--- src/rtl/mem_pkg.sv ---
// rtl/mem_pkg.sv - shared widths and FSM state type for the mem_resp responder
package mem_pkg;
  localparam int DefAddrWidth = 5;
  localparam int DefDataWidth = 8;
  localparam int CntWidth     = 16;

  typedef enum logic {SCRUB, RUN} state_e;
endpackage

--- src/rtl/mem_array.sv ---
// rtl/mem_array.sv - single write port storage with a registered read port
module mem_array #(
  parameter int AddrWidth = 5,
  parameter int DataWidth = 8
) (
  input  logic                 clk,
  input  logic                 rst_n,
  input  logic                 we,
  input  logic [AddrWidth-1:0] waddr,
  input  logic [DataWidth-1:0] wdata,
  input  logic                 re,
  input  logic [AddrWidth-1:0] raddr,
  output logic [DataWidth-1:0] rdata
);
  logic [DataWidth-1:0] mem [0:(1<<AddrWidth)-1];

  // Storage has no reset; the owner clears it by scrubbing.
  always_ff @(posedge clk) begin
    if (we) mem[waddr] <= wdata;
  end

  always_ff @(posedge clk or negedge rst_n) begin
    if (!rst_n)  rdata <= '0;
    else if (re) rdata <= mem[raddr];
  end
endmodule

--- src/rtl/mem_resp.sv ---
// rtl/mem_resp.sv - scrubbing memory responder; MEM_RESP_STATS_EN adds rd_cnt/wr_cnt
module mem_resp
  import mem_pkg::*;
#(
  parameter int AddrWidth = DefAddrWidth,
  parameter int DataWidth = DefDataWidth
) (
  input  logic                 clk,
  input  logic                 rst_n,
  input  logic [AddrWidth-1:0] addr,
  input  logic [DataWidth-1:0] data_in,
  input  logic                 read,
  input  logic                 write,
  output logic [DataWidth-1:0] data_out,
  output logic                 ready,
  output logic                 err
`ifdef MEM_RESP_STATS_EN
  ,
  output logic [CntWidth-1:0]  rd_cnt,
  output logic [CntWidth-1:0]  wr_cnt
`endif
);
  state_e               state;
  logic [AddrWidth-1:0] ptr;
  logic                 in_scrub;
  logic                 rd_acc;
  logic                 wr_acc;
  logic                 we;
  logic [AddrWidth-1:0] waddr;
  logic [DataWidth-1:0] wdata;

  assign in_scrub = (state == SCRUB);
  assign rd_acc   = !in_scrub && read && !write;
  assign wr_acc   = !in_scrub && write && !read;

  // During scrub the array write port belongs to the pointer, not the initiator.
  assign we    = in_scrub || wr_acc;
  assign waddr = in_scrub ? ptr : addr;
  assign wdata = in_scrub ? '0 : data_in;

  always_ff @(posedge clk or negedge rst_n) begin
    if (!rst_n) begin
      state <= SCRUB;
      ptr   <= '0;
      ready <= 1'b0;
      err   <= 1'b0;
    end else begin
      err <= in_scrub ? (read || write) : (read && write);
      case (state)
        SCRUB: begin
          if (&ptr) begin
            state <= RUN;
            ready <= 1'b1;
          end else begin
            ptr <= ptr + AddrWidth'(1);
          end
        end
        RUN: ready <= 1'b1;
        default: state <= SCRUB;
      endcase
    end
  end

  mem_array #(
    .AddrWidth(AddrWidth),
    .DataWidth(DataWidth)
  ) u_array (
    .clk  (clk),
    .rst_n(rst_n),
    .we   (we),
    .waddr(waddr),
    .wdata(wdata),
    .re   (rd_acc),
    .raddr(addr),
    .rdata(data_out)
  );

`ifdef MEM_RESP_STATS_EN
  always_ff @(posedge clk or negedge rst_n) begin
    if (!rst_n) begin
      rd_cnt <= '0;
      wr_cnt <= '0;
    end else begin
      if (rd_acc && rd_cnt != '1) rd_cnt <= rd_cnt + CntWidth'(1);
      if (wr_acc && wr_cnt != '1) wr_cnt <= wr_cnt + CntWidth'(1);
    end
  end
`endif
endmodule

--- config.mk ---
export PLATFORM = ihp-sg13g2
export DESIGN_NAME = mem_resp
export DESIGN_NICKNAME = d
export VERILOG_FILES = /design/src/rtl/mem_pkg.sv /design/src/rtl/mem_array.sv /design/src/rtl/mem_resp.sv
export SDC_FILE = /design/constraint.sdc
export NUM_CORES = 1
export LEC_CHECK = 0
export BUFFER_PORTS_ARGS = -buffer_cell sg13g2_buf_2
export CORE_ASPECT_RATIO = 2
export CORE_MARGIN = 30
export CORE_UTILIZATION = 35
export CTS_CLUSTER_DIAMETER = 120
export DETAILED_ROUTE_END_ITERATION = 10
export SLEW_MARGIN = 10
export SYNTH_ARGS = -nofsm -noshare
export SYNTH_HDL_FRONTEND = slang
export SYNTH_SLANG_ARGS = --single-unit
--- constraint.sdc ---
create_clock -name clk -period 1.1 [get_ports clk]
set_input_delay 0.165 -clock clk [delete_from_list [all_inputs] [get_ports clk]]
set_output_delay 0.165 -clock clk [all_outputs]
set_load 0.005 [all_outputs]
--- ihp-sg13g2_excerpts/config.mk ---
# From ihp-sg13g2/config.mk (excerpt)
# The design's config.mk overrides what is set with ?=.
export DONT_USE_CELLS += \
sg13g2_lgcp_1 \
sg13g2_sighold \
sg13g2_slgcp_1 \
sg13g2_dfrbp_2
export IO_PLACER_V ?= Metal2
export IO_PLACER_H ?= Metal3
export MIN_ROUTING_LAYER    ?= Metal2
export MAX_ROUTING_LAYER    ?= Metal5
--- ihp-sg13g2_excerpts/tech.lef ---
# From ihp-sg13g2/lef/sg13g2_tech.lef (excerpt)
LAYER Metal1
  TYPE ROUTING ;
  DIRECTION HORIZONTAL ;
  PITCH 0.42 ;
  WIDTH 0.16 ;
END Metal1
LAYER Metal2
  TYPE ROUTING ;
  DIRECTION VERTICAL ;
  PITCH 0.48 ;
  WIDTH 0.20 ;
END Metal2
LAYER Metal3
  TYPE ROUTING ;
  DIRECTION HORIZONTAL ;
  PITCH 0.42 ;
  WIDTH 0.20 ;
END Metal3
LAYER Metal4
  TYPE ROUTING ;
  DIRECTION VERTICAL ;
  PITCH 0.48 ;
  WIDTH 0.20 ;
END Metal4
LAYER Metal5
  TYPE ROUTING ;
  DIRECTION HORIZONTAL ;
  PITCH 0.42 ;
  WIDTH 0.20 ;
END Metal5
# From ihp-sg13g2/lef/sg13g2_stdcell.lef (excerpt)
SITE CoreSite
  CLASS CORE ;
  SIZE 0.48 BY 3.78 ;
END CoreSite
--- ihp-sg13g2_excerpts/setRC.tcl ---
# From ihp-sg13g2/setRC.tcl (excerpt)
# Resistance in kohm and capacitance in pF, per um of wire. Final timing uses extracted values instead.
set_layer_rc -layer Metal2 -resistance 2.53519E-03 -capacitance 1.69121E-04
set_layer_rc -layer Metal3 -resistance 1.54329E-03 -capacitance 1.82832E-04
set_layer_rc -layer Metal4 -resistance 6.31424E-04 -capacitance 1.66454E-04
set_layer_rc -layer Metal5 -resistance 6.84051E-04 -capacitance 8.57431E-05
set_wire_rc -signal -resistance 2.07259E-03 -capacitance 1.73072E-04
set_wire_rc -clock -resistance 2.48603E-03 -capacitance 1.44812E-04
--- ihp-sg13g2_excerpts/cells.lib ---
/* Excerpt of the cell library that the flow read, with its values unchanged. Cells: for some kinds
   of gate, the type with the most total area after synthesis of the first run. Some cells of the
   worst setup path after layout of the first run are included. Delay tables are given for some arcs
   of that path, cut to the rows and columns near its slews and loads. Where several tables fit an
   arc's edges, the slowest sets its delay; tables that set no delay on this path are left out.
   Further tables are examples, with their first few index points only. Other cells, attributes and
   tables are omitted. */
/* ihp-sg13g2/lib/sg13g2_stdcell_typ_1p20V_25C.lib */
library (sg13g2_stdcell_typ_1p20V_25C) {
  delay_model : table_lookup;
  capacitive_load_unit (1,pf);
  leakage_power_unit : "1pW";
  time_unit : "1ns";
  voltage_unit : "1V";
  nom_temperature : 25;
  nom_voltage : 1.2;
  operating_conditions (sg13g2_stdcell_typ_1p20V_25C) {
    process : 1;
    temperature : 25;
    voltage : 1.2;
  }
  power_lut_template (POWER_7x7ds1) {
    variable_1 : input_transition_time;
    variable_2 : total_output_net_capacitance;
  }
  lu_table_template (TIMING_DELAY_7x7ds1) {
    variable_1 : input_net_transition;
    variable_2 : total_output_net_capacitance;
  }
  power_lut_template (passive_POWER_7x1ds1) {
    variable_1 : input_transition_time;
  }
  cell (sg13g2_a22oi_1) {
    area : 10.8486;
    pin (Y) {
      direction : "output";
      function : "!((A1*A2)+(B1*B2))";
      timing () {
        related_pin : "A2";
        timing_sense : negative_unate;
        timing_type : combinational;
        when : "(A1 * B1)";
        cell_fall (TIMING_DELAY_7x7ds1) {
          index_1 ("0.0186, 0.0966");
          index_2 ("0.001, 0.0234");
          values ( \
            "0.0483823, 0.143352", \
            "0.0785711, 0.180684" \
          );
        }
      }
    }
    pin (A1) {
      direction : "input";
      capacitance : 0.00310361;
      rise_capacitance : 0.00308057;
      fall_capacitance : 0.00312665;
    }
    pin (A2) {
      direction : "input";
      capacitance : 0.00309569;
      rise_capacitance : 0.00314706;
      fall_capacitance : 0.00304433;
    }
    pin (B1) {
      direction : "input";
      capacitance : 0.00303787;
      rise_capacitance : 0.00317505;
      fall_capacitance : 0.0029007;
    }
    pin (B2) {
      direction : "input";
      capacitance : 0.00301539;
      rise_capacitance : 0.00307879;
      fall_capacitance : 0.002952;
    }
  }
  cell (sg13g2_and2_1) {
    area : 9.072;
    pin (X) {
      direction : "output";
      function : "(A*B)";
      timing () {
        related_pin : "B";
        timing_sense : positive_unate;
        timing_type : combinational;
        cell_rise (TIMING_DELAY_7x7ds1) {
          index_1 ("0.0186, 0.0966");
          index_2 ("0.001, 0.0234, 0.039");
          values ( \
            "0.0708644, 0.139707, 0.183297", \
            "0.101782, 0.171414, 0.21506" \
          );
        }
      }
    }
    pin (A) {
      direction : "input";
      capacitance : 0.00254256;
      rise_capacitance : 0.00254437;
      fall_capacitance : 0.00254074;
    }
    pin (B) {
      direction : "input";
      capacitance : 0.00253612;
      rise_capacitance : 0.0025895;
      fall_capacitance : 0.00248274;
    }
  }
  cell (sg13g2_buf_2) {
    area : 9.072;
    cell_leakage_power : 181.545;
    pin (X) {
      direction : "output";
      function : "A";
    }
    pin (A) {
      direction : "input";
      capacitance : 0.00261926;
      rise_capacitance : 0.002663;
      fall_capacitance : 0.00257552;
    }
  }
  cell (sg13g2_buf_8) {
    area : 23.5872;
    pin (X) {
      direction : "output";
      function : "A";
      timing () {
        related_pin : "A";
        timing_sense : positive_unate;
        timing_type : combinational;
        cell_rise (TIMING_DELAY_7x7ds1) {
          index_1 ("0.0186, 0.0966");
          index_2 ("0.001, 0.1872");
          values ( \
            "0.0558704, 0.128711", \
            "0.0936785, 0.167695" \
          );
        }
      }
    }
    pin (A) {
      direction : "input";
      capacitance : 0.00856578;
      rise_capacitance : 0.00870885;
      fall_capacitance : 0.00842272;
    }
  }
  cell (sg13g2_dfrbpq_1) {
    area : 48.9888;
    cell_leakage_power : 510.516;
    pin (Q) {
      direction : "output";
      function : "IQ";
    }
    pin (CLK) {
      direction : "input";
      capacitance : 0.00276968;
      rise_capacitance : 0.00296935;
      fall_capacitance : 0.00253673;
      internal_power () {
        rise_power (passive_POWER_7x1ds1) {
          index_1 ("0.0186, 0.0966");
          values ( \
            "0.0110468, 0.0106605" \
          );
        }
      }
    }
    pin (D) {
      direction : "input";
      capacitance : 0.00141962;
      rise_capacitance : 0.00140953;
      fall_capacitance : 0.00142972;
    }
    pin (RESET_B) {
      direction : "input";
      capacitance : 0.00508666;
      rise_capacitance : 0.00509659;
      fall_capacitance : 0.00507838;
    }
    ff (IQ,IQN) {
      clear : "RESET_B'";
      clocked_on : "CLK";
      next_state : "D";
    }
  }
  cell (sg13g2_dfrbpq_2) {
    area : 50.8032;
    pin (Q) {
      direction : "output";
      function : "IQ";
      timing () {
        related_pin : "CLK";
        timing_sense : non_unate;
        timing_type : rising_edge;
        cell_fall (TIMING_DELAY_7x7ds1) {
          index_1 ("0.0186, 0.0966, 0.174");
          index_2 ("0.001, 0.0468, 0.078");
          values ( \
            "0.166796, 0.229169, 0.264228", \
            "0.204373, 0.266674, 0.301771", \
            "0.229688, 0.291984, 0.327085" \
          );
        }
      }
    }
    pin (CLK) {
      direction : "input";
      capacitance : 0.00277906;
      rise_capacitance : 0.00297907;
      fall_capacitance : 0.00254571;
    }
    pin (D) {
      direction : "input";
      capacitance : 0.00142328;
      rise_capacitance : 0.00141333;
      fall_capacitance : 0.00143324;
    }
    pin (RESET_B) {
      direction : "input";
      capacitance : 0.00513072;
      rise_capacitance : 0.00514108;
      fall_capacitance : 0.00512209;
    }
    ff (IQ,IQN) {
      clear : "RESET_B'";
      clocked_on : "CLK";
      next_state : "D";
    }
  }
  cell (sg13g2_mux2_1) {
    area : 18.144;
    cell_leakage_power : 246.339;
    pin (X) {
      direction : "output";
      function : "(!S*A0)+(S*A1)";
      internal_power () {
        related_pin : "S";
        rise_power (POWER_7x7ds1) {
          index_1 ("0.0186, 0.0966, 0.174");
          index_2 ("0.001, 0.0234");
          values ( \
            "0.00907677, 0.00945737", \
            "0.00898543, 0.00934673", \
            "0.00895423, 0.00924473" \
          );
        }
      }
    }
    pin (A0) {
      direction : "input";
      capacitance : 0.00278055;
      rise_capacitance : 0.00282301;
      fall_capacitance : 0.00273808;
    }
    pin (A1) {
      direction : "input";
      capacitance : 0.00288461;
      rise_capacitance : 0.0029269;
      fall_capacitance : 0.00284232;
    }
    pin (S) {
      direction : "input";
      capacitance : 0.00505031;
      rise_capacitance : 0.00509659;
      fall_capacitance : 0.00500403;
    }
  }
  cell (sg13g2_nand2_1) {
    area : 7.2576;
    cell_leakage_power : 81.2456;
    pin (Y) {
      direction : "output";
      function : "!(A*B)";
    }
    pin (A) {
      direction : "input";
      capacitance : 0.00288593;
      rise_capacitance : 0.00292764;
      fall_capacitance : 0.00284422;
    }
    pin (B) {
      direction : "input";
      capacitance : 0.00297812;
      rise_capacitance : 0.00309603;
      fall_capacitance : 0.0028602;
    }
  }
  cell (sg13g2_nor2_1) {
    area : 7.2576;
    cell_leakage_power : 82.9235;
    pin (Y) {
      direction : "output";
      function : "!(A+B)";
    }
    pin (A) {
      direction : "input";
      capacitance : 0.00304068;
      rise_capacitance : 0.00301218;
      fall_capacitance : 0.00306918;
    }
    pin (B) {
      direction : "input";
      capacitance : 0.00291906;
      rise_capacitance : 0.00299277;
      fall_capacitance : 0.00284534;
    }
  }
  cell (sg13g2_nor2_2) {
    area : 10.8864;
    pin (Y) {
      direction : "output";
      function : "!(A+B)";
      timing () {
        related_pin : "A";
        timing_sense : negative_unate;
        timing_type : combinational;
        cell_rise (TIMING_DELAY_7x7ds1) {
          index_1 ("0.0186, 0.0966, 0.174");
          index_2 ("0.001, 0.0234");
          values ( \
            "0.0393946, 0.106203", \
            "0.0627281, 0.136898", \
            "0.0745904, 0.16073" \
          );
        }
      }
    }
    pin (A) {
      direction : "input";
      capacitance : 0.00580332;
      rise_capacitance : 0.0057576;
      fall_capacitance : 0.00584904;
    }
    pin (B) {
      direction : "input";
      capacitance : 0.00560432;
      rise_capacitance : 0.00575112;
      fall_capacitance : 0.00545751;
    }
  }
}
# The excerpt's cells in the synthesized netlist of the first run
[synth_cell_usage] cell="dfrbpq_1" count=272 area_um2=13325.0
[synth_cell_usage] cell="mux2_1" count=273 area_um2=4953.3
[synth_cell_usage] cell="buf_2" count=34 area_um2=308.4
[synth_cell_usage] cell="buf_8" count=10 area_um2=235.9
[synth_cell_usage] cell="nand2_1" count=32 area_um2=232.2
[synth_cell_usage] cell="nor2_1" count=21 area_um2=152.4
[synth_cell_usage] cell="and2_1" count=15 area_um2=136.1
[synth_cell_usage] cell="a22oi_1" count=6 area_um2=65.1
[synth_cell_usage] cell="nor2_2" count=2 area_um2=21.8
[synth_cell_usage] cell="types not in the excerpt (23)" count=217 area_um2=3993.5
[synth_cell_usage] cell="all cells" count=882 area_um2=23423.7

# Slew, load and delay along the final worst setup path of the first run
# Loads are pin plus wire capacitance. Wire resistance can move a delay away from a plain table lookup.
[layout_path_start] kind="register -> register" launch_clock_arrival_ns=0.2666
[layout_arcs] cell="dfrbpq_2" arc="CLK -> Q" edges="rise -> fall" wire_delay_in_ns=0.0000 input_slew_ns=0.0239 load_pF=0.0478 cell_delay_ns=0.2321
[layout_arcs] cell="buf_8" arc="A -> X" edges="fall -> fall" wire_delay_in_ns=0.0011 input_slew_ns=0.0825 load_pF=0.0408 cell_delay_ns=0.1075
[layout_arcs] cell="nor2_2" arc="A -> Y" edges="fall -> rise" wire_delay_in_ns=0.0005 input_slew_ns=0.0316 load_pF=0.0106 cell_delay_ns=0.0724
[layout_arcs] cell="a22oi_1" arc="A2 -> Y" edges="rise -> fall" wire_delay_in_ns=0.0001 input_slew_ns=0.0700 load_pF=0.0156 cell_delay_ns=0.1329
[layout_arcs] cell="buf_1" arc="A -> X" edges="fall -> fall" wire_delay_in_ns=0.0002 input_slew_ns=0.1130 load_pF=0.0134 cell_delay_ns=0.1211
[layout_arcs] cell="nor2_2" arc="B -> Y" edges="fall -> rise" wire_delay_in_ns=0.0001 input_slew_ns=0.0516 load_pF=0.0154 cell_delay_ns=0.0871
[layout_arcs] cell="and2_1" arc="B -> X" edges="rise -> rise" wire_delay_in_ns=0.0001 input_slew_ns=0.0826 load_pF=0.0099 cell_delay_ns=0.1238
[layout_arcs] cell="buf_8" arc="A -> X" edges="rise -> rise" wire_delay_in_ns=0.0001 input_slew_ns=0.0524 load_pF=0.0699 cell_delay_ns=0.0987
[layout_arcs] cell="mux2_1" arc="S -> X" edges="rise -> fall" wire_delay_in_ns=0.0016 input_slew_ns=0.0474 load_pF=0.0057 cell_delay_ns=0.1648
[layout_capture] arrival_time_ns=1.4109 required_time_ns=1.2450 setup_slack_ns=-0.1659

==> metrics.txt, run 1 <==
outcome finished with violations; failing checks negative setup slack; vias per cell 6.14; die area approximately 100,000 um2; io pins 27; sequential element share of the synthesized area 56.9%; Util after Layout 45.1%; vias in the first global route between 8,000 and 9,000; CTS Root Cell buf_16; CTS Buf Count 43; DRT Pass-1 Iters 4; pwr dens 852 nW/um2; input/output buffers 26; Die Y between 400 and 500 um; DRC Markers 0; gr ovfl total 0; Post-Syn Area between 20,000 and 25,000 um2; die width 243 um; via count around 8,000; Tightest Pin Transition 0.238 ns; initial antenna violation count 1; Routed Antenna Nets 0; synth warn 1; Max Freq 790 MHz; post-DP HPWL 37,000 um; Area growth, synth to finish 27.4%; antenna cells 0; minimum clock period after layout about 1.3 ns; Placed Instance Area 27,200 um2; Final Hold Fails 0; total wire length between 40,000 and 50,000 um; final worst clock skew 0.00721 ns; clock sink count ~270; most common cell after layout, fill and taps aside mux2_1; max_cap viols 0; nets 1,321; Worst VDD drop approximately 15 mV; synthesized area per cell between 20 and 30 um2; top cells by area, synth dfrbpq_1, mux2_1, mux4_1; commonest cells after routing, fill and taps aside mux2_1, dfrbpq_1, tiehi; Tapcells 0; Critical Path AT 1.41 ns; flops & latches, synth 272; Starting Density 35.4%; Core ar. 66,200 um2; wire per inst 36.4 um; final period utilization 115%; GP Congestion about 0.48; Row Count 96; Worst Hold Class primary input to async pin; final worst-path setup slack -0.166 ns; share of cells above drive strength 1 18.9%; clock slew at reported path FFs ~0.030 ns; Slew HR roughly 90%; endpoints failing setup roughly 260; Clock Path Buffers 3; htree depth 3; class of the most critical setup path register to register; post-layout instance area 29,900 um2; startpoint types register; critical path required time 1.24 ns; gate count of the mapped netlist slightly below 900; largest net degree at the start of global routing 9; max-fanout violation count 0; RSZ-0062 raised after global routing true; synth unique cells 32; insertion delay to the later sink of the worst-skew pair about 0.27 ns; global-route wire length before repair about 69,000 um; CP Capture Type register; Leak 2500 nW; post-synth top area cell dfrbpq_1; post-synth top area share 56.9%; DRT iter0 DRCs roughly 420; CTS tree done; critical-path maximum fanout 8; Slew Limit Fails 0; Total GRT Usage 6.09%
per-layer routing:
layer | wire length (um) | global-route usage (%) | part of all wire, %
Metal5 | 0 | 0 | 0
Metal4 | 2950 | 0.297 | 6.2
Metal3 | 16500 | 7.49 | 35
Metal2 | 28100 | 17.6 | 59
worst paths after layout:
path                       startpoint                 to  slack (ns)  cells after the start
max                             state  u_array.mem[5][0]       -0.17                      8
min reg2reg                     ready              ready        0.31                      1
min                             rst_n             ptr[1]        0.16                      1
max reg2reg                     state  u_array.mem[5][0]       -0.17                      8
max in group asynchronous       rst_n   u_array.rdata[5]        0.70                      2
min in group clk                write                err        0.17                      4
registers in the layout, indices dropped and copies added, names as in the netlist:
name and flops:
u_array.mem 256, ptr 5, state 1, u_array.rdata 8, ready 1, err 1
repair_timing:
action | in CTS | in global routing
hold buffers | 0 | 0
endpoints found under the setup margin | 264 | 264
gates resized for setup | 34 | 31
setup buffers | 2 | 11
pin swaps | 17 | 18
cells in the mapped netlist:
master      n
a221oi_1    1
nand2b_2    1
buf_2      34
nor2b_2     1
nand3b_1    6
nor4_1      9
buf_8      10
and4_1      1
nand2_2     1
xnor2_1     2
a22oi_1     6
nand3_1     2
or2_1       7
and2_1     15
mux2_1    273
nor2b_1     8
dfrbpq_1  272
inv_1       7
nand2b_1    9
tiehi       1
a21o_1      2
nor2_2      2
buf_1      33
o21ai_1    16
mux4_1     66
or3_1       3
nand2_1    32
nor2_1     21
nor3_1      9
inv_2       1
buf_4      20
a21oi_1    11
worst max-delay path: stages (launching register included):
cell and delay (ns):
dfrbpq_2 0.23, buf_8 0.11, nor2_2 0.07, a22oi_1 0.13, buf_1 0.12, nor2_2 0.09
and2_1 0.12, buf_8 0.10, mux2_1 0.16
area by class of cell:
class | count | area, um2
inverter | 8 | 49.0
fill | 3704 | 36300
timing repair buffer | 219 | 3280
tie | 256 | 1860
multi-input combinational | 504 | 9110
sequential | 272 | 13300
clock buffer | 49 | 2220
report_power, final:
part,total (W),switching [W],internal (W)
Combinational,0.00158,0.000662,0.000921
Clock,0.00958,0.00310,0.00647
Sequential,0.0143,0.000212,0.0141
kinds of logic after synthesis:
family,share of synthesized area [%]
multiplexers,31.9
flip-flops,56.9
AND/OR/NAND/NOR,4.80
buffers and inverters,4.78
AO/OA/AOI/OAI,1.49
XOR/XNOR,0.124
other,0.0310
metrics by stage:
stage	setup slack, ns	power [W]	instances	hold WS [ns]	TNS [ns]
after floorplan	-0.00727	0.0153	1137	0.262	-0.0856
after global placement	-0.282	0.0159	1249	0.308	-36.61
after detailed placement	-0.289	0.0159	1249	0.308	-39.99
after CTS	-0.108	0.0255	1298	0.120	-18.60
after global routing	-0.199	0.0260	1308	0.105	-32.84
final	-0.166	0.0254	1308	0.159	-17.38
Note: power is estimated with default switching activity, not from simulation.
==> run 2, diff against run 1 <==
--- a/config.mk
+++ b/config.mk
@@ -8,9 +8,10 @@
 export BUFFER_PORTS_ARGS = -buffer_cell sg13g2_buf_2
 export CORE_ASPECT_RATIO = 2
 export CORE_MARGIN = 30
-export CORE_UTILIZATION = 35
+export CORE_UTILIZATION = 45
 export CTS_CLUSTER_DIAMETER = 120
 export DETAILED_ROUTE_END_ITERATION = 10
+export PLACE_DENSITY = 0.65
 export SLEW_MARGIN = 10
 export SYNTH_ARGS = -nofsm -noshare
 export SYNTH_HDL_FRONTEND = slang
==> run 2 against run 1 <==
  * Fmax grew 0.58%
  * The flow still finishes with violations (negative setup slack)
  * Sequential share of layout area shrank 0.61 points
  * Non-clock buffer count grew 27
  * Clock power is essentially flat
  * Highest routed layer unchanged
  * Hold slack lost 0.016 ns
  * First-iteration DRC count grew 5.8%
  * Power grew 0.16%
  * Via count grew 1.2%
==> metrics.txt, run 2 (synthesis gave the netlist of run 1 again) <==
outcome finished with violations; failing checks negative setup slack; CTS Buf Count 43; Tapcells 0; global-route wire length before repair 69,600 um; clock slew at reported path FFs 0.03 ns; final period utilization 114%; Worst Path Buf+Inv 3; Worst VDD drop 8.02 mV; die area 84,700 um2; Sequential Power Share between 50 and 60%; via count 8,126; Final Hold Slack 0.143 ns; Total GRT Usage 7.49%; Metal3 WL 17,100 um; insertion delay to the later sink of the worst-skew pair roughly 0.27 ns; Fillers 2,476; Die Y 383 um; switch share 15.7%; Area growth, synth to finish 29.3%; Tightest Pin Transition between 0.2 and 0.3 ns; Reg2Reg Setup Slack -0.16 ns; antenna cells 0; crit-path most repeated cell buf_8; critical path required time around 1.3 ns; Metal2 WL approximately 29,000 um; Largest register FFs approximately 260; CTS Root Cell buf_16; DRT Pass-1 Iters 5; post-DP HPWL 36,800 um; Net Switching between 0.004 and 0.005 W; die width approximately 220 um; clock sink count 272; Starting Density between 40% and 50%; wire per inst 36.0 um; pwr dens 841 nW/um2; CP Capture Type register; largest net degree at the start of global routing 9; crit-path leading delay family buffers and inverters; Largest regs u_array.mem: 256 flops, u_array.rdata: 8 flops, ptr: 5 flops; Clock Path Buffers 3; Routed Antenna Nets 0; final worst clock skew 0.00892 ns; class of the most critical setup path register to register; nets 1,348; share of cells above drive strength 1 20.1%; Cell Chain, Critical Path buf_8 -> nand2b_1 -> o21ai_1 -> nand2b_2 -> buf_1 -> nor2_2 -> buf_8 -> mux2_1; gr ovfl total 0; total wire length 48,100 um; Setup WS pre-CTS -0.337 ns; minimum clock period after layout 1.26 ns; Row Count 85; RSZ-0062 raised after global routing true; clock power share 37.6%; htree depth 3; GP Congestion 0.479; DRC Markers 0; Largest Register u_array.mem; Slew Limit Fails 0; most common cell after layout, fill and taps aside mux2_1; Final Hold Fails 0; max_cap viols 0; vias in the first global route roughly 8,600; Critical Path Max Stage Delay 0.21 ns; CTS tree done; max-fanout violation count 0; Core ar. between 50,000 and 60,000 um2; Util after Layout a little under 60%; Critical Path AT 1.40 ns; critical-path maximum fanout 7; startpoint types register; input/output buffers 26; initial antenna violation count 0; Max Freq 795 MHz; internal power 0.0215 W; endpoints failing setup between 200 and 300; WL Metal4 around 1800 um; Leak 1590 nW; vias per cell 6.09; commonest cells after routing, fill and taps aside mux2_1, dfrbpq_1, tiehi; CP max stage cell dfrbpq_2; final worst-path setup slack -0.159 ns; DRT iter0 DRCs 441; Slew HR 89.8%; io pins 27; logic gate share of total power under 10%; Worst Hold Class primary input to async pin
==> run 2: cell count changes in the layout (fill, tap and decap cells not counted), sizes merged <==
cell,change
buf,+27
==> run 2: path summary, 6_finish.rpt <==
| kind | endpoint | cells after the start | startpoint |
|---|---|---|---|
| worst min-delay path | ptr[2] | 1 | rst_n |
| worst max-delay path | u_array.mem[9][5] | 8 | state |
| worst min register to register | ready | 1 | ready |
| min in group clk | err | 4 | read |
| max in group asynchronous | u_array.rdata[0] | 2 | rst_n |
| worst max register to register | u_array.mem[9][5] | 8 | state |
==> run 2: area by class of cell <==
class / instances / area [um2] / share of cell area (%)
sequential: 272 / 13300 / 44.0
timing repair buffer: 246 / 3650 / 12.0
tie: 256 / 1860 / 6.14
multi-input combinational: 504 / 9170 / 30.3
inverter: 8 / 50.8 / 0.168
clock buffer: 49 / 2220 / 7.34
==> run 2: timing repair <==
| item | 4_1_cts | 5_1_grt |
|---|---|---|
| setup buffers | 4 | 15 |
| hold buffers | 0 | 0 |
| pin swaps | 24 | 24 |
| setup endpoints to repair | 261 | 264 |
| resized for setup | 65 | 36 |
==> run 2: stage by stage <==
step	TNS (ns)	cell area [um2]	cells	total power, W
after floorplan	-0.0856	25400	1137	0.0153
after global placement	-53.44	27300	1268	0.0159
after detailed placement	-58.34	27300	1268	0.0159
after CTS	-17.57	30000	1321	0.0255
after global routing	-38.29	30300	1335	0.0260
final	-24.09	30300	1335	0.0255
==> run 2: per-layer routing <==
layer   track usage [%]  vias to the layer above  share of wire, %
Metal1                -                     4142                 -
Metal4            0.283                        0               3.8
Metal3             9.65                      192                36
Metal5                0                        -                 0
Metal2             21.2                     3792                61
==> run 2: worst register-to-register path, delay by kind of cell (launching register included) <==
| family | cells | stage delay, ns |
|---|---|---|
| and+or+nand+nor | 3 | 0.30 |
| buffers and inverters | 3 | 0.32 |
| muxes | 1 | 0.16 |
| DFF | 1 | 0.21 |
| AOI/OAI and AO/OA | 1 | 0.14 |
==> run 2: power by group through the flow <==
stage	Clock (W)	Combinational, W	Sequential, W
2_1_floorplan	0	0.00103	0.0143
3_3_place_gp	0	0.00155	0.0144
3_5_place_dp	0	0.00156	0.0144
4_1_cts	0.00962	0.00159	0.0143
5_1_grt	0.00995	0.00174	0.0143
6_report	0.00959	0.00162	0.0143
==> run 3, diff against run 2 <==
--- a/config.mk
+++ b/config.mk
@@ -5,6 +5,7 @@
 export SDC_FILE = /design/constraint.sdc
 export NUM_CORES = 1
 export LEC_CHECK = 0
+export ABC_AREA = 1
 export BUFFER_PORTS_ARGS = -buffer_cell sg13g2_buf_2
 export CORE_ASPECT_RATIO = 2
 export CORE_MARGIN = 30
==> run 3 against run 2 <==
  * The run still ends with negative setup slack unresolved
  * Critical endpoint is now u_array.mem[19][2]
  * Largest power group unchanged
  * Design area rose by 6.3%
  * Via count increased by 45%
  * Non-clock buffer count up 104
==> metrics.txt, run 3 <==
post-DP HPWL 39,700 um; r2r endpoint u_array.mem[19][2]; most common cell in the netlist nand2_1; Tightest Pin Transition 0.220 ns; most common cell after layout, fill and taps aside nand2_1; Core ar. 54,000 um2; largest net degree at the start of global routing 9; outcome finished with violations; vias in the first global route between 10,000 and 15,000; Post-Syn Area 24,400 um2; Cell Chain, Critical Path buf_2 -> o21ai_1 -> nand2_2 -> buf_2 -> nor2_2 -> buf_8 -> nand2_2 -> buf_4 -> o21ai_1; Placed Instance Area 29,000 um2; CTS Root Cell buf_16; final worst-path setup slack -0.174 ns; antenna cells 0; initial antenna violation count 0; Starting Density 45.2%; placed insts between 2,000 and 2,500; Largest regs u_array.mem: 256 flops, u_array.rdata: 8 flops, ptr: 5 flops; commonest cells after routing, fill and taps aside nand2_1, o21ai_1, dfrbpq_1; via count 11,769; total wire length 52,400 um; Max Freq 785 MHz; Routed Antenna Nets 0; clock slew at reported path FFs roughly 0.020 ns; Hold Buf Count CTS 0; max-fanout violation count 0; Row Count between 80 and 90; critical path required time 1.24 ns; io pins 27; Metal3 WL 21,700 um; Setup Total Neg Slack -28.94 ns; Largest register FFs 256; synthesized area per cell 15.5 um2; final period utilization 116%; commonest cells in the netlist nand2_1, dfrbpq_1, o21ai_1, nand3_1, nand2b_1; end of the critical path u_array.mem[19][2]; final std cells w/o fill about 2,100; Critical Path Source state; Reg2Reg Setup Slack -0.17 ns; Worst Path Buf+Inv 4; Slew Limit Fails 0; post-layout instance area ~32,000 um2; crit-path leading delay family buffers and inverters; final worst clock skew 0.00561 ns; sequential element share of the synthesized area 54.7%; Critical Path AT 1.42 ns; Slew HR 91.2%; input/output buffers 26; gr ovfl total 0; vias per cell 5.59; Critical Path Max Stage Delay around 0.24 ns; Area growth, synth to finish 32.0%; DRC Markers 0; WL Metal4 ~2500 um; Clock Path Buffers 3; Leak 1570 nW; clock sink count 272; DRT Pass-1 Iters 5; Die Y 389 um; post-synth top area cell dfrbpq_1; GP Congestion 0.490; Final Hold Fails 0; nets 2,117; CP Capture Type register; pwr dens about 790 nW/um2; r2r worst-path depth 9; post-synth top area share 54.7%; wire per inst 24.9 um; Reg area 13,300 um2; minimum clock period after layout 1.27 ns; RSZ-0062 raised after global routing true; insertion delay to the later sink of the worst-skew pair 0.27 ns; class of the most critical setup path register to register; die width roughly 220 um; critical path depth 9; synth warn 1; max_cap viols 0; synth unique cells 27; Multi-input gate area 9750 um2; Tapcells 0; Fillers 2,887; flops & latches, synth roughly 270; failing checks negative setup slack; critical-path maximum fanout 8; endpoints failing setup 256; DRT iter0 DRCs 659; global-route wire length before repair 79,100 um; gate count of the mapped netlist 1,568; Reg2Reg Launch Point state; htree depth 3; Main synth FF type dfrbpq_1; die area 87,400 um2; Largest Register u_array.mem; Worst VDD drop 18.6 mV; share of cells above drive strength 1 18.4%; top cells by area, synth dfrbpq_1, nand2_1, o21ai_1; startpoint types register; Util after Layout about 60%; CP max stage cell dfrbpq_2; CTS Buf Count 43; Metal2 WL 28,200 um; Worst Hold Class primary input to async pin; CTS tree done; Total GRT Usage 7.80%
## run 3: cell types whose count changed after synthesis, moves of 18 or more
cell / previous run / this run
nand2_1: 32 / 474
mux2_1: 273 / 0
o21ai_1: 16 / 270
nand3_1: 2 / 175
nand2b_1: 9 / 86
mux4_1: 66 / 0
nand2_2: 1 / 33
inv_1: 7 / 35
a21oi_1: 11 / 29
nor2_1: 21 / 39
## run 3: repair_timing
action / in CTS / in global routing
setup buffers: 11 / 12
gates resized for setup: 33 / 96
endpoints found under the setup margin: 256 / 266
pin swaps: 13 / 62
## run 3: through the flow
| step | hold slack, ns | power [W] | worst slack, ns |
|---|---|---|---|
| floorplan | 0.259 | 0.0152 | -0.0570 |
| detailed placement | 0.276 | 0.0160 | -0.290 |
| global placement | 0.275 | 0.0160 | -0.313 |
| CTS | 0.0423 | 0.0256 | -0.131 |
| finish | 0.0818 | 0.0255 | -0.174 |
| global route | 0.0390 | 0.0262 | -0.264 |
## run 3: cell type report
type / count / area share, %
inverters: 39 / 0.727
clock buffers: 49 / 6.91
flip-flops and latches: 272 / 41.4
multi-input cells: 1138 / 30.3
tie cells: 256 / 5.77
repair buffers: 350 / 14.9
## run 3: power breakdown
part / internal, W / total, W / switching [W]
combinational: 0.000758 / 0.00173 / 0.000974
clock: 0.00647 / 0.00957 / 0.00310
sequential: 0.0141 / 0.0142 / 0.000186
total: 0.0213 / 0.0255 / 0.00426
## run 3: cells by family (layout without fill, tap and decap cells)
| kind of cell | after synthesis | in the layout | synth area share [%] |
|---|---|---|---|
| AO/OA/AOI/OAI | 303 | 303 | 11.3 |
| XOR/XNOR | 2 | 2 | 0.119 |
| buffers and inverters | 157 | 438 | 6.09 |
| flip-flops | 272 | 272 | 54.7 |
| other | 1 | 256 | 0.0298 |
| AND/OR/NAND/NOR | 833 | 833 | 27.8 |
## run 3: worst min path at each step
stage,endpoint,depth (start not counted),slack (ns),start
after global routing,err,1,0.04,rst_n
final,err,1,0.08,rst_n
after detailed placement,ready,1,0.28,ready
after CTS,err,1,0.04,rst_n
after floorplan,err,0,0.26,rst_n
after global placement,u_array.mem[23][6],2,0.27,u_array.mem[23][6]
## run 3: layer usage
metal | vias up | share of wire [%] | global-route usage, %
Metal3 | 288 | 41 | 11.6
Metal4 | 3 | 4.8 | 0.480
Metal1 | 6195 | - | -
Metal2 | 5283 | 54 | 20.0
Metal5 | - | 0.031 | 0
